`src/rtl/decoder_ctrl_pkg.sv`:
```
// Shared types and helpers for the LED decoder sequencer.
// Covers the mode encoding, the ping-pong direction flag and the per-step next-state helpers.
package decoder_ctrl_pkg;

    typedef enum logic [1:0] {
        MODE_MANUAL   = 2'b00,
        MODE_SCAN     = 2'b01,
        MODE_PINGPONG = 2'b10
    } mode_e;

    localparam logic       DIR_UP   = 1'b0;
    localparam logic       DIR_DOWN = 1'b1;
    localparam logic [1:0] SEL_MAX  = 2'd3;

    // Button-driven cycle MANUAL -> SCAN -> PINGPONG -> MANUAL; anything else recovers to MANUAL.
    function automatic mode_e next_mode(input mode_e cur);
        mode_e nxt;
        case (cur)
            MODE_MANUAL:   nxt = MODE_SCAN;
            MODE_SCAN:     nxt = MODE_PINGPONG;
            MODE_PINGPONG: nxt = MODE_MANUAL;
            default:       nxt = MODE_MANUAL;
        endcase
        return nxt;
    endfunction

    // One bounce step: returns {next_dir, next_sel}; the direction flips on reaching an endpoint.
    function automatic logic [2:0] pingpong_next(input logic [1:0] sel, input logic dir);
        logic [1:0] nsel;
        logic       ndir;
        if (dir == DIR_UP) begin
            nsel = sel + 2'd1;
            if (nsel == SEL_MAX) begin
                ndir = DIR_DOWN;
            end else begin
                ndir = DIR_UP;
            end
        end else begin
            nsel = sel - 2'd1;
            if (nsel == 2'd0) begin
                ndir = DIR_UP;
            end else begin
                ndir = DIR_DOWN;
            end
        end
        return {ndir, nsel};
    endfunction

endpackage

```
`src/rtl/sync_debounce.sv`:
```
// Two-flop synchronizer followed by a stable-level filter for one raw pad input.
// The output takes a new level only after DEB_CYCLES consecutive differing samples.
module sync_debounce #(
    parameter int DEB_CYCLES = 120000
) (
    input  logic clk,
    input  logic rst_n,
    input  logic din,
    output logic dout
);

    localparam int             CW       = (DEB_CYCLES > 0) ? $clog2(DEB_CYCLES + 1) : 1;
    localparam logic [CW-1:0]  CNT_LAST = CW'(DEB_CYCLES - 1);

    logic          sync1_q, sync1_d;
    logic          sync2_q, sync2_d;
    logic          stable_q, stable_d;
    logic [CW-1:0] cnt_q, cnt_d;

    // Next-state: shift the synchronizer, count runs of samples that disagree with the stable level.
    always_comb begin
        sync1_d  = din;
        sync2_d  = sync1_q;
        stable_d = stable_q;
        cnt_d    = cnt_q;
        if (sync2_q != stable_q) begin
            if (cnt_q == CNT_LAST) begin
                stable_d = sync2_q;
                cnt_d    = '0;
            end else begin
                cnt_d    = cnt_q + CW'(1);
            end
        end else begin
            cnt_d = '0;
        end
    end

    // State registers with asynchronous reset to the released level.
    always_ff @(posedge clk or negedge rst_n) begin
        if (!rst_n) begin
            sync1_q  <= 1'b0;
            sync2_q  <= 1'b0;
            stable_q <= 1'b0;
            cnt_q    <= '0;
        end else begin
            sync1_q  <= sync1_d;
            sync2_q  <= sync2_d;
            stable_q <= stable_d;
            cnt_q    <= cnt_d;
        end
    end

    assign dout = stable_q;

endmodule

```
`src/rtl/decoder_scan_ctrl.sv`:
```
// Select/enable sequencer for the 2-to-4 LED decoder: manual, scan and ping-pong modes,
// cycled by a debounced push-button.
module decoder_scan_ctrl
    import decoder_ctrl_pkg::*;
#(
    parameter int TICK_DIV   = 6000000,
    parameter int DEB_CYCLES = 120000
) (
    input  logic       clk,
    input  logic       rst_n,
    input  logic [1:0] sw,
    input  logic       mode_btn,
    output logic [1:0] sel,
    output logic       dec_en,
    output logic [1:0] mode,
    output logic       step
);

    localparam int            PW         = (TICK_DIV > 1) ? $clog2(TICK_DIV) : 1;
    localparam logic [PW-1:0] PRESC_LAST = PW'(TICK_DIV - 1);

    logic [1:0] sw_db_s;
    logic       btn_db_s;
    logic       btn_rise_s;
    logic       tick_s;
    logic [2:0] pp_next_s;

    mode_e         mode_q, mode_d;
    logic [1:0]    sel_q, sel_d;
    logic          dir_q, dir_d;
    logic [PW-1:0] presc_q, presc_d;
    logic          step_q, step_d;
    logic          dec_en_q, dec_en_d;
    logic          btn_prev_q, btn_prev_d;

    sync_debounce #(.DEB_CYCLES(DEB_CYCLES)) u_sw0 (
        .clk   (clk),
        .rst_n (rst_n),
        .din   (sw[0]),
        .dout  (sw_db_s[0])
    );

    sync_debounce #(.DEB_CYCLES(DEB_CYCLES)) u_sw1 (
        .clk   (clk),
        .rst_n (rst_n),
        .din   (sw[1]),
        .dout  (sw_db_s[1])
    );

    sync_debounce #(.DEB_CYCLES(DEB_CYCLES)) u_btn (
        .clk   (clk),
        .rst_n (rst_n),
        .din   (mode_btn),
        .dout  (btn_db_s)
    );

    // Next-state for mode, prescaler, select, direction and the step pulse.
    always_comb begin
        btn_rise_s = btn_db_s & ~btn_prev_q;
        tick_s     = ((mode_q == MODE_SCAN) || (mode_q == MODE_PINGPONG)) && (presc_q == PRESC_LAST);
        pp_next_s  = pingpong_next(sel_q, dir_q);

        mode_d     = mode_q;
        sel_d      = sel_q;
        dir_d      = dir_q;
        presc_d    = presc_q;
        step_d     = 1'b0;
        dec_en_d   = 1'b1;
        btn_prev_d = btn_db_s;

        case (mode_q)
            MODE_MANUAL, MODE_SCAN, MODE_PINGPONG: begin
                if (btn_rise_s) begin
                    mode_d = next_mode(mode_q);
                end else begin
                    mode_d = mode_q;
                end
            end
            default: mode_d = MODE_MANUAL;
        endcase

        // A mode change overrides any tick landing in the same cycle.
        if (mode_d != mode_q) begin
            presc_d = '0;
            dir_d   = DIR_UP;
            if (mode_d == MODE_MANUAL) begin
                sel_d = sw_db_s;
            end else begin
                sel_d = 2'b00;
            end
        end else if (mode_q == MODE_MANUAL) begin
            presc_d = '0;
            sel_d   = sw_db_s;
        end else if (tick_s) begin
            presc_d = '0;
            step_d  = 1'b1;
            if (mode_q == MODE_SCAN) begin
                sel_d = sel_q + 2'd1;
            end else begin
                sel_d = pp_next_s[1:0];
                dir_d = pp_next_s[2];
            end
        end else begin
            presc_d = presc_q + PW'(1);
        end
    end

    // All sequencer state and registered outputs.
    always_ff @(posedge clk or negedge rst_n) begin
        if (!rst_n) begin
            mode_q     <= MODE_MANUAL;
            sel_q      <= 2'b00;
            dir_q      <= DIR_UP;
            presc_q    <= '0;
            step_q     <= 1'b0;
            dec_en_q   <= 1'b0;
            btn_prev_q <= 1'b0;
        end else begin
            mode_q     <= mode_d;
            sel_q      <= sel_d;
            dir_q      <= dir_d;
            presc_q    <= presc_d;
            step_q     <= step_d;
            dec_en_q   <= dec_en_d;
            btn_prev_q <= btn_prev_d;
        end
    end

    assign sel    = sel_q;
    assign dec_en = dec_en_q;
    assign mode   = mode_q;
    assign step   = step_q;

endmodule

```
`config.mk`:
```
export PLATFORM = asap7
export DESIGN_NAME = decoder_scan_ctrl
export DESIGN_NICKNAME = d
export VERILOG_FILES = /design/src/rtl/decoder_ctrl_pkg.sv /design/src/rtl/sync_debounce.sv /design/src/rtl/decoder_scan_ctrl.sv
export SDC_FILE = /design/constraint.sdc
export NUM_CORES = 1
export LEC_CHECK = 0
export BUFFER_PORTS_ARGS = -buffer_cell BUFx2_ASAP7_75t_R
export CAP_MARGIN = 10
export CORE_MARGIN = 0.75
export CORE_UTILIZATION = 35
export CORNER = BC
export DETAILED_ROUTE_END_ITERATION = 10
export PLACE_DENSITY = 0.6
export REMOVE_ABC_BUFFERS = 1
export SETUP_SLACK_MARGIN = 40.0
export SYNTH_ARGS = -nofsm -noshare
export SYNTH_HDL_FRONTEND = slang
export SYNTH_SLANG_ARGS = --single-unit
```
`constraint.sdc`:
```
# times in ps, capacitances in fF
create_clock -name clk -period 250 [get_ports clk]
set_input_delay 12.5 -clock clk [delete_from_list [all_inputs] [get_ports clk]]
set_output_delay 12.5 -clock clk [all_outputs]
set_load 2 [all_outputs]
```
# After elaboration in Yosys (flattened, before gate mapping)

Index checks and enable logic that the tools add are counted.
Widths: inputs -> output; s select.

Bits in registers: 91
Bits in latches: 0
Bits in writable memories: 0
Bits in read-only memories: 0
Bits of input ports: 5
Output and inout port bits: 6
Memories: 0

$add $sub $neg: 6
Multiply operators: 0
Divide/modulo/power cells: 0
Order comparisons: 0
Eq/ne operators: 13
Shift operators: 0
Multiplexer cells: 28
Bitwise operators: 2
Reductions and logical operators: 12

Operators by type and width:

| kind                  | number |
|---|---|
| $mux 17               | 6 |
| $mux 23               | 3 |
| $add 17x1->17 const B | 3 |
| $eq 17x17->1 const B  | 3 |
| $add 23x1->23 const B | 1 |
| $eq 23x23->1 const B  | 1 |
| $mux 2                | 8 |
| $mux 1                | 10 |
| $logic_not 2->1       | 3 |
| $reduce_and 2->1      | 3 |
| $eq 2x2->1 const B    | 2 |
| $ne 2x2->1 const B    | 2 |
| $pmux 2 s2            | 1 |
| $ne 1x1->1            | 3 |
| $reduce_and 3->1      | 1 |
| $reduce_bool 3->1     | 1 |
| $reduce_or 3->1       | 1 |
| $add 2x1->2 const B   | 1 |
| $eq 2x1->1 const B    | 1 |
| $ne 2x2->1            | 1 |
| $reduce_bool 2->1     | 1 |
| $sub 2x1->2 const B   | 1 |
| $and 1x1->1           | 1 |
| $logic_and 1x1->1     | 1 |
| other kinds (2)       | 2 |

# Longest topological paths before layout

Gate-level depths: netlist of the first run.

Word-level depth: 8
Gate-level depth with buffers: 7
Gate-level depth less buffers: 5

# Hierarchy

From an unflattened synthesis of the first run, not the netlist that was laid out.

Cells, all modules: 426
Area, all modules: 67.389 um^2

Modules (own cells, without submodules):

| module            | instances | cells each | area each (um^2) |
|---|---|---|---|
| sync_debounce     | 3         | 88         | 14.274 |
| decoder_scan_ctrl | 1         | 162        | 24.567 |

# Least setup slack after synthesis of the first run

No wires, ideal clock.

Kind: register to register
From: reg u_btn.cnt_q[0]
To: reg u_btn.cnt_q[16]
Data arrival time: 222.2 ps
Data required time: 235.3 ps
Setup slack: 13.2 ps
Stages on the path, launching flop included: 8
Clock period less this slack: 236.8 ps
Path through: DFFASRHQNx1 OR5x1 BUFx2 OR5x1 BUFx2 OR3x1 XOR2x2 AND2x2

Word-level cells in the longest chain between the ends: 3
Elaborated cells on any way between the ends: 4
Those cells by class: 1 x add/sub; 1 x eq/ne; 2 x mux

RTL lines:

| element                                       | line                                     | text |
|---|---|---|
| from (decl)                                   | sync_debounce.sv:18                      | `logic [CW-1:0] cnt_q, cnt_d;` |
| from (signal assigned)                        | sync_debounce.sv:49                      | `cnt_q <= cnt_d;` |
| $add 17x1->17 or $eq 17x17->1 (tied branches) | sync_debounce.sv:31, sync_debounce.sv:27 |  |
| $mux 17 *                                     | sync_debounce.sv:27                      | `if (cnt_q == CNT_LAST) begin` |
| $mux 17 *                                     | sync_debounce.sv:26                      | `if (sync2_q != stable_q) begin` |
| via u_btn.cnt_d[16]                           | sync_debounce.sv:18                      |  |

Mark *: on every way through the listed nets, which the timed path passes. The rest lies on a longest branch.
A chain may end at the register's enable or synchronous reset.

# Worst setup path after layout of the first run

From: reg presc_q[1]
To: reg presc_q[15]

Word-level cells in the longest chain between the ends: 5
Elaborated cells on any way between the ends: 6
Those cells by class: 1 x add/sub; 1 x eq/ne; 3 x mux; 1 x reduce/logical

RTL lines:

| element                                               | line                     | text |
|---|---|---|
| from (decl)                                           | decoder_scan_ctrl.sv:31  | `logic [PW-1:0] presc_q, presc_d;` |
| from (signal assigned)                                | decoder_scan_ctrl.sv:122 | `presc_q <= presc_d;` |
| branches (longest 2 deep; another with $add 23x1->23) | n/a                      |  |
| $mux 23 *                                             | decoder_scan_ctrl.sv:94  | `end else if (tick_s) begin` |
| $mux 23 *                                             | decoder_scan_ctrl.sv:91  | `end else if (mode_q == MODE_MANUAL) begin` |
| $mux 23 *                                             | decoder_scan_ctrl.sv:83  | `if (mode_d != mode_q) begin` |
| via presc_d[15]                                       | decoder_scan_ctrl.sv:31  |  |

Mark *: on every way through the listed nets, which the timed path passes.

==> impl_metrics.env, run 1 <==
export IMPL_netlist_top_cells_count="DFFASRHQNx1 (91), AND3x1 (48), NAND2x1 (45), OR3x1 (32), INVx1 (28)"
export IMPL_end_kind="flip-flop"
export IMPL_n_antenna_cell=0
export IMPL_postLayoutCellArea_um2=79.8
export IMPL_die_w_um=15.1
export IMPL_rsz0062_at_grt="true"
export IMPL_cts_tree="built"
export IMPL_status="finished, final reports clean"
export IMPL_slew_violations=0
export IMPL_ir_drop_mv=3.65
export IMPL_stdcell_count=685
export IMPL_slew_headroom=0.662
export IMPL_grt_pass1_wl_um=1860
export IMPL_synth_area_leader_cell="DFFASRHQNx1"
export IMPL_num_vias=4366
export IMPL_clkPwrFrac=0.464
export IMPL_nNetsFinal=585
export IMPL_comb_power_share=0.088
export IMPL_grt_max_degree=32
export IMPL_port_buffers=10
export IMPL_synthDominantCellAreaShare=0.530
export IMPL_place_area_um2=72.9
export IMPL_place_worst_setup_slack_ps=18.4
export IMPL_grt_pass1_vias=3998
export IMPL_fin_ws_ps=34.6
export IMPL_drt_initial_drc_count=134
export IMPL_fillerInstances=901
export IMPL_min_period_over_period=0.861
export IMPL_async_reset_ff_frac=1.00
export IMPL_p_sw_frac=0.312
export IMPL_wl_m4_um=59
export IMPL_ys_seq_area_frac=0.530
export IMPL_areaGrowthSynthToFinish_pct=22.7
export IMPL_cp_data_arrival_time_ps=251
export IMPL_fmax_ghz=4.64
export IMPL_leakage_nw=39.7
export IMPL_start_kind="flip-flop"
export IMPL_place_inst=613
export IMPL_worstMarginPinSlew_ps=108
export IMPL_multi_input_area_um2=28.6
export IMPL_synth_distinct_cells=31
export IMPL_cts_buffer_depth=2
export IMPL_cts_buffers_inserted=9
export IMPL_power_density_mw_per_mm2=9020
export IMPL_clock_latency_ps=49
export IMPL_drt_wl_total_um=1120
export IMPL_initial_core_util=0.354
export IMPL_globalplace_congestion=0.536
export IMPL_die_h_um=15.1
export IMPL_path_clk_slew_ps=20
export IMPL_hold_depth=5
export IMPL_hold_path_class="input port to flip-flop"
export IMPL_syn_area_um2=65.0
export IMPL_finalHoldViolCount=0
export IMPL_grt_ovfl_total=0
export IMPL_worstSetupPathType="flip-flop to flip-flop"
export IMPL_hpwl_um=723
export IMPL_regArea_um2=34.5
export IMPL_drive_gt1_frac=0.306
export IMPL_max_cap_violations=0
export IMPL_switchingPower_mw=0.225
export IMPL_rr_worst_depth=6
export IMPL_drt_pre_antenna_iters=3
export IMPL_seqPwrFrac=0.448
export IMPL_row_count=50
export IMPL_synth_most_common_cell="DFFASRHQNx1"
export IMPL_final_antenna_net_count=0
export IMPL_avgRoutedWirePerCell_um=1.63
export IMPL_drc=0
export IMPL_cts_sinks=91
export IMPL_setup_violations_final=0
export IMPL_synthCells=412
export IMPL_m3_length_um=574
export IMPL_routed_via_density=6.37
export IMPL_worst_ep_required_time_ps=286
export IMPL_track_usage=0.0620
export IMPL_fin_skew_ps=3.43
export IMPL_cts_root_buf="BUFx4"
export IMPL_p_int_mw=0.495
export IMPL_ys_warn_count=1
export IMPL_dieArea_um2=229
export IMPL_htreeDepth=3
export IMPL_ys_seq_elements=91
export IMPL_cp_max_fo=5
export IMPL_synth_avg_cell_area_um2=0.158
export IMPL_ios=11
export IMPL_period_minus_slack_ps=215
export IMPL_drt_m2_wl_um=458
export IMPL_ys_flop_type="DFFASRHQNx1"
export IMPL_yosys_top_cells_area="DFFASRHQNx1 (53%), AND3x1 (6.5%), NAND2x1 (6.1%), OR3x1 (4.3%), XOR2x2 (4.2%)"
export IMPL_coreArea_um2=184
-- cell type report --
type,count,share of cell area
Sequential cell,91,0.432
Multi-Input combinational cell,280,0.359
Timing Repair Buffer,78,0.0850
Tie cell,92,0.0504
Tap cell,100,0.0366
Clock buffer,15,0.0203
Inverter,28,0.0154
Clock inverter,1,0.000914
-- state kept, by name, indices dropped and copies added, names as in the netlist, 2 cells and up --
register	count
sel	2
mode	2
u_sw1.cnt_q	17
u_btn.cnt_q	17
u_sw0.cnt_q	17
presc_q	23
-- critical path, stage by stage, from the launching register on --
cell	delay [ps]
DFFASRHQNx1	45
OR5x1	40
OR3x1	30
BUFx3	20
OR5x1	36
NAND2x1	10
AND3x2	21
-- logic make-up (layout without fill, tap and decap cells) --
group | count (synthesis) | after routing | synth area share
buf+inv | 41 | 122 | 0.0350
other cells | 1 | 92 | 0.000673
simple gates | 221 | 222 | 0.316
compound gates | 36 | 36 | 0.0635
flops | 91 | 91 | 0.530
xor+xnor | 22 | 22 | 0.0543
-- cell usage in the layout (no fill, tap or decap), drive strengths merged, types with 3 or more instances in the layout --
| master | instances |
|---|---|
| BUF | 93 |
| TIEHI | 92 |
| DFFASRHQN | 91 |
| AND3 | 56 |
| NAND2 | 45 |
| OR3 | 32 |
| INV | 29 |
| AND2 | 21 |
| OR4 | 19 |
| OAI21 | 18 |
| XOR2 | 17 |
| OR2 | 17 |
| OR5 | 11 |
| NOR2 | 10 |
| AND4 | 7 |
| OA211 | 6 |
| XNOR2 | 5 |
| OA21 | 5 |
| AO21 | 3 |
-- per-layer routing --
metal,vias to the layer above,share of wire,GRT usage
M7,-,0,0
M6,0,0,0
M5,0,0.021,0.0181
M4,23,0.053,0.0143
M3,158,0.51,0.126
M2,2517,0.41,0.144
M1,1668,-,-
-- final timing paths --
kind | end | slack (ps) | start
hold / removal | u_btn.sync1_q | 8 | mode_btn
min in group asynchronous | presc_q[6] | 12 | rst_n
setup reg to reg | presc_q[15] | 35 | presc_q[1]
max in group asynchronous | presc_q[13] | 190 | rst_n
hold reg to reg | u_btn.sync2_q | 29 | u_btn.sync1_q
setup / recovery | presc_q[15] | 35 | presc_q[1]
-- what timing repair did --
item                                   in CTS  in global routing
pin swaps                                  11                 15
setup endpoints to repair                  31                 20
resized for setup                           4                  3
gates cloned                                0                  2
endpoints found under the hold margin      36                  0
hold buffers                               17                  0
setup buffers                              23                 14
-- per-stage QoR --
stage	total power [mW]	utilization	setup TNS (ps)	hold slack [ps]
floorplan	0.366	-	-3.20	-4.40
global placement	0.383	0.397	0	13.6
detailed placement	0.383	0.397	0	13.7
CTS	0.724	0.426	0	6.86
global route	0.745	0.434	0	6.02
finish	0.720	0.434	0	8.42
-- power by group through the flow --
stage	combinational [mW]	sequential, mW	clock [mW]
after floorplan	0.0306	0.335	0
after global placement	0.0476	0.335	0
after detailed placement	0.0480	0.335	0
after CTS	0.0625	0.322	0.339
after global routing	0.0676	0.322	0.355
final	0.0635	0.322	0.334
(Power assumes the default switching activity.)
==> run 2, diff against run 1 <==
- clock period: 250 -> 199 ps (I/O delays scaled with it)
==> run 2 against run 1 <==
The run now ends with setup timing unresolved. Flip-flop and latch count did not move. Clock power rose by 29%. Global-route usage rose by 0.27 points. Critical path type unchanged. Critical endpoint is now presc_q[22]. Highest routed layer unchanged.
==> impl_metrics.env, run 2 (synthesized netlist as in run 1, its figures left out) <==
export IMPL_grt_max_degree=53
export IMPL_crit_path_top_delay_cell="DFFASRHQNx1"
export IMPL_leakage_nw=50.6
export IMPL_fin_ws_ps=-10.1
export IMPL_wl_m4_um=71
export IMPL_num_vias=4608
export IMPL_place_worst_setup_slack_ps=-11.6
export IMPL_areaGrowthSynthToFinish_pct=31.5
export IMPL_slew_violations=0
export IMPL_path_clk_slew_ps=20
export IMPL_holdCritStartpoint="sw[0]"
export IMPL_status="complete, but fails checks"
export IMPL_die_h_um=15.1
export IMPL_final_common_cell="BUFx3"
export IMPL_period_minus_slack_ps=209
export IMPL_avgRoutedWirePerCell_um=1.53
export IMPL_n_antenna_cell=0
export IMPL_grt_ovfl_total=0
export IMPL_cts_tree="built"
export IMPL_regToRegSetupSlack_ps=-10
export IMPL_max_cap_violations=0
export IMPL_regArea_um2=34.5
export IMPL_routed_via_density=6.20
export IMPL_ir_drop_mv=3.46
export IMPL_final_antenna_net_count=0
export IMPL_row_count=50
export IMPL_finalHoldViolCount=0
export IMPL_multi_input_area_um2=28.5
export IMPL_coreArea_um2=184
export IMPL_grt_pass1_wl_um=1940
export IMPL_cts_sinks=91
export IMPL_fmax_ghz=4.78
export IMPL_hold_depth=5
export IMPL_die_w_um=15.1
export IMPL_clock_latency_ps=49
export IMPL_setup_violations_final=21
export IMPL_track_usage=0.0646
export IMPL_htreeDepth=3
export IMPL_drt_wl_total_um=1140
export IMPL_fillerInstances=893
export IMPL_hold_path_class="input port to flip-flop"
export IMPL_cts_buffer_depth=2
export IMPL_power_density_mw_per_mm2=10700
export IMPL_worstMarginPinSlew_ps=77.8
export IMPL_min_period_over_period=1.05
export IMPL_cp_data_arrival_time_ps=246
export IMPL_cts_root_buf="BUFx4"
export IMPL_regToRegStartpoint="presc_q[0]"
export IMPL_drt_m2_wl_um=451
export IMPL_slew_headroom=0.757
export IMPL_nNetsFinal=643
export IMPL_worstSetupPathType="flip-flop to flip-flop"
export IMPL_drt_initial_drc_count=102
export IMPL_violations="setup timing"
export IMPL_globalplace_congestion=0.546
export IMPL_cts_buffers_inserted=9
export IMPL_port_buffers=10
export IMPL_slowest_delay_ps=45
export IMPL_crit_path_start="presc_q[0]"
export IMPL_worst_ep_required_time_ps=236
export IMPL_rsz0062_at_grt="true"
export IMPL_holdWs_ps=5.18
export IMPL_drive_gt1_frac=0.375
export IMPL_drc=0
export IMPL_rr_worst_depth=6
export IMPL_final_util=0.466
export IMPL_fin_skew_ps=3.52
export IMPL_initial_core_util=0.354
export IMPL_end_kind="flip-flop"
export IMPL_drt_pre_antenna_iters=3
export IMPL_hpwl_um=792
export IMPL_grt_pass1_vias=4381
export IMPL_worstPathCellList="OR5x1 -> OR3x2 -> BUFx6f -> OR4x1 -> XNOR2x2 -> AND2x4"
export IMPL_mostFrequentLayoutCells="BUFx3 (94), TIEHIx1 (92), DFFASRHQNx1 (91)"
export IMPL_dieArea_um2=229
export IMPL_m3_length_um=588
export IMPL_start_kind="flip-flop"
export IMPL_largest_reg_flops=23
export IMPL_ios=11
export IMPL_cp_max_fo=7
export IMPL_regMostFlops="presc_q"
==> run 2: timing repair <==
action | 4_1_cts | 5_1_grt
setup endpoints to repair | 61 | 67
pin swaps | 52 | 24
gates resized for setup | 18 | 6
endpoints found under the hold margin | 44 | 0
setup buffers | 25 | 11
hold buffers | 16 | 0
==> run 2: cell type report <==
class                      instances  share of cell area
sequential                        91               0.403
tie                               92              0.0471
clock buffer                      12              0.0164
timing repair buffer             137               0.148
inverter                          28              0.0143
tap                              100              0.0341
multi-input combinational        279               0.333
clock inverter                     4             0.00426
==> run 2: critical path: cells and delay by family (launching register included) <==
kind,cells,cell delay (ps)
and+or+nand+nor,4,112
xor gates and xnor gates,1,23
DFF,1,45
buffers and inverters,1,16
==> run 2: final timing paths <==
check,end
max in group asynchronous,u_sw0.sync1_q
max,presc_q[22]
min in group asynchronous,u_sw1.cnt_q[12]
min,u_sw0.sync1_q
max reg2reg,presc_q[22]
min reg2reg,u_sw1.sync2_q
==> run 2: power breakdown <==
part	internal, mW	switching, mW
logic	0.0331	0.0507
registers	0.400	0.00445
clock network	0.185	0.246
total	0.618	0.301
==> run 2: stage by stage <==
step                      instances  setup TNS, ps  instance area (µm²)  total power, mW
after global placement          675           -137                 78.5            0.488
after floorplan                 490          -1016                 68.0            0.460
after global routing            743           -228                 85.5            0.954
final                           743           -136                 85.5            0.919
after CTS                       732           -134                 84.4            0.927
after detailed placement        675           -198                 78.5            0.489
==> run 2: per-layer routing <==
layer,share of wire,track usage
M6,0,0
M3,0.52,0.133
M4,0.063,0.0111
M2,0.40,0.149
M5,0.022,0.0216
M7,0,0
==> run 3, diff against run 2 <==
- CORE_UTILIZATION: 35 -> 60
- PLACE_DENSITY: 0.6 -> 0.79
==> run 3 against run 2 <==
The flow still finishes with violations (setup timing). Final cell count is 3.1% lower. Flip-flop and latch count is the same. Sequential share of layout area grew 0.27 points. First-iteration DRC count decreased by 19%. Largest power group is now registers. Fmax decreased by 4.5%. Die area decreased by 38%. Critical path type unchanged. Critical path depth unchanged. Global-route usage increased by 4.3 points. Cell area down 0.66%. Power shrank 5.9%. Clock-buffer cell count rose by 1. Critical endpoint is now presc_q[15]. Core utilization grew 33 points.
==> impl_metrics.env, run 3 (synthesized netlist as in run 1, its figures left out) <==
export IMPL_fin_ws_ps=-19.9
export IMPL_start_kind="flip-flop"
export IMPL_regMostFlops="presc_q"
export IMPL_grt_max_degree=35
export IMPL_crit_top_cell="OR5x1"
export IMPL_leakage_nw=50.6
export IMPL_worst_ep_required_time_ps=234
export IMPL_cp_data_arrival_time_ps=254
export IMPL_worstSetupPathType="flip-flop to flip-flop"
export IMPL_grt_pass1_vias=4446
export IMPL_globalplace_congestion=0.547
export IMPL_worstPathCellList="OR5x1 -> OR3x1 -> BUFx6f -> OR5x1 -> NAND2x1 -> AND3x2"
export IMPL_routed_via_density=6.47
export IMPL_drive_gt1_frac=0.376
export IMPL_n_antenna_cell=0
export IMPL_cts_buffer_depth=2
export IMPL_fin_skew_ps=4.77
export IMPL_wl_m4_um=98
export IMPL_coreArea_um2=106
export IMPL_crit_path_end="presc_q[15]"
export IMPL_crit_path_top_delay_cell="DFFASRHQNx1"
export IMPL_drt_wl_total_um=1190
export IMPL_slew_headroom=0.691
export IMPL_rsz0062_at_grt="true"
export IMPL_slowest_delay_ps=47
export IMPL_drt_m2_wl_um=427
export IMPL_regToRegStartpoint="presc_q[4]"
export IMPL_path_clk_slew_ps=30
export IMPL_final_antenna_net_count=0
export IMPL_initial_core_util=0.611
export IMPL_areaGrowthSynthToFinish_pct=30.6
export IMPL_fillerInstances=487
export IMPL_grt_ovfl_total=0
export IMPL_cts_sinks=91
export IMPL_place_worst_setup_slack_ps=-19.6
export IMPL_m3_length_um=646
export IMPL_place_area_um2=77.6
export IMPL_cts_buffers_inserted=9
export IMPL_die_w_um=11.9
export IMPL_ios=11
export IMPL_min_period_over_period=1.10
export IMPL_drt_pre_antenna_iters=4
export IMPL_cts_root_buf="BUFx2"
export IMPL_cp_max_fo=8
export IMPL_multi_input_area_um2=28.6
export IMPL_row_count=38
export IMPL_slew_violations=0
export IMPL_period_minus_slack_ps=219
export IMPL_die_h_um=11.9
export IMPL_avgRoutedWirePerCell_um=1.65
export IMPL_dieArea_um2=142
export IMPL_violations="setup timing"
export IMPL_ir_drop_mv=5.24
export IMPL_hpwl_um=802
export IMPL_hold_path_class="input port to async pin"
export IMPL_regArea_um2=34.5
export IMPL_setup_violations_final=30
export IMPL_power_density_mw_per_mm2=10200
export IMPL_end_kind="flip-flop"
export IMPL_largest_reg_flops=23
export IMPL_finalHoldViolCount=0
export IMPL_fmax_ghz=4.57
export IMPL_cts_tree="built"
export IMPL_reg2reg_to="presc_q[15]"
export IMPL_htreeDepth=3
export IMPL_nNetsFinal=646
export IMPL_mostFrequentLayoutCells="BUFx3 (97), TIEHIx1 (92), DFFASRHQNx1 (91)"
export IMPL_clock_latency_ps=48
export IMPL_drt_initial_drc_count=83
export IMPL_grt_pass1_wl_um=1980
export IMPL_track_usage=0.108
export IMPL_max_cap_violations=0
export IMPL_port_buffers=10
export IMPL_postLayoutCellArea_um2=85.0
export IMPL_status="complete, but fails checks"
export IMPL_regToRegSetupSlack_ps=-20
export IMPL_crit_path_start="presc_q[4]"
export IMPL_rr_worst_depth=6
export IMPL_worstMarginPinSlew_ps=98.8
export IMPL_num_vias=4656
export IMPL_drc=0
export IMPL_final_common_cell="BUFx3"
run 3: worst min-delay path by stage:
stage	slack [ps]	startpoint	end	cells after the start
4_1_cts	4	sw[0]	u_sw0.sync1_q	5
6_report	5	rst_n	presc_q[8]	5
3_3_place_gp	11	sw[1]	u_sw1.sync1_q	1
3_5_place_dp	11	sw[0]	u_sw0.sync1_q	1
5_1_grt	2	sw[0]	u_sw0.sync1_q	5
2_1_floorplan	-7	rst_n	btn_prev_q	0
run 3: stage by stage:
step                instances  TNS [ps]  hold slack [ps]  total power, mW   util
finish                    720      -303             5.37            0.865  0.799
global route              720      -455             2.10            0.894  0.799
detailed placement        649      -347             11.1            0.491  0.729
floorplan                 490     -1016            -6.95            0.460      -
global placement          649      -289             11.0            0.490  0.729
CTS                       703      -269             4.08            0.864  0.782
run 3: critical path: cells and delay by family (launching register included):
| kind | cells | cell delay (ps) |
|---|---|---|
| flops | 1 | 47 |
| buf+inv | 1 | 19 |
| simple gates | 5 | 138 |
run 3: what timing repair did:
action	in CTS	in global routing
setup endpoints to repair	62	68
endpoints found under the hold margin	33	0
pin swaps	54	37
resized for setup	20	7
hold buffers	16	0
setup buffers	24	17
run 3: per-layer routing:
metal / part of all wire / GRT usage / vias to the layer above
M1: - / - / 1787
M2: 0.36 / 0.252 / 2619
M3: 0.54 / 0.230 / 233
M4: 0.082 / 0.0188 / 17
M5: 0.014 / 0.0258 / 0
M6: 0 / 0 / 0
M7: 0 / 0 / -
run 3: power by group:
part | leakage [nW] | total, mW | switching, mW | internal (mW)
Sequential | 9.24 | 0.404 | 0.00461 | 0.400
Clock | 1.09 | 0.377 | 0.217 | 0.160
Combinational | 40.3 | 0.0833 | 0.0510 | 0.0322
Total | 50.6 | 0.865 | 0.273 | 0.592
run 3: cell type report:
class,count,share of cell area
clock buffer,13,0.0161
clock inverter,1,0.000858
inverter,28,0.0148
multi-input combinational,279,0.337
sequential,91,0.406
tap,76,0.0261
tie,92,0.0474
timing repair buffer,140,0.152
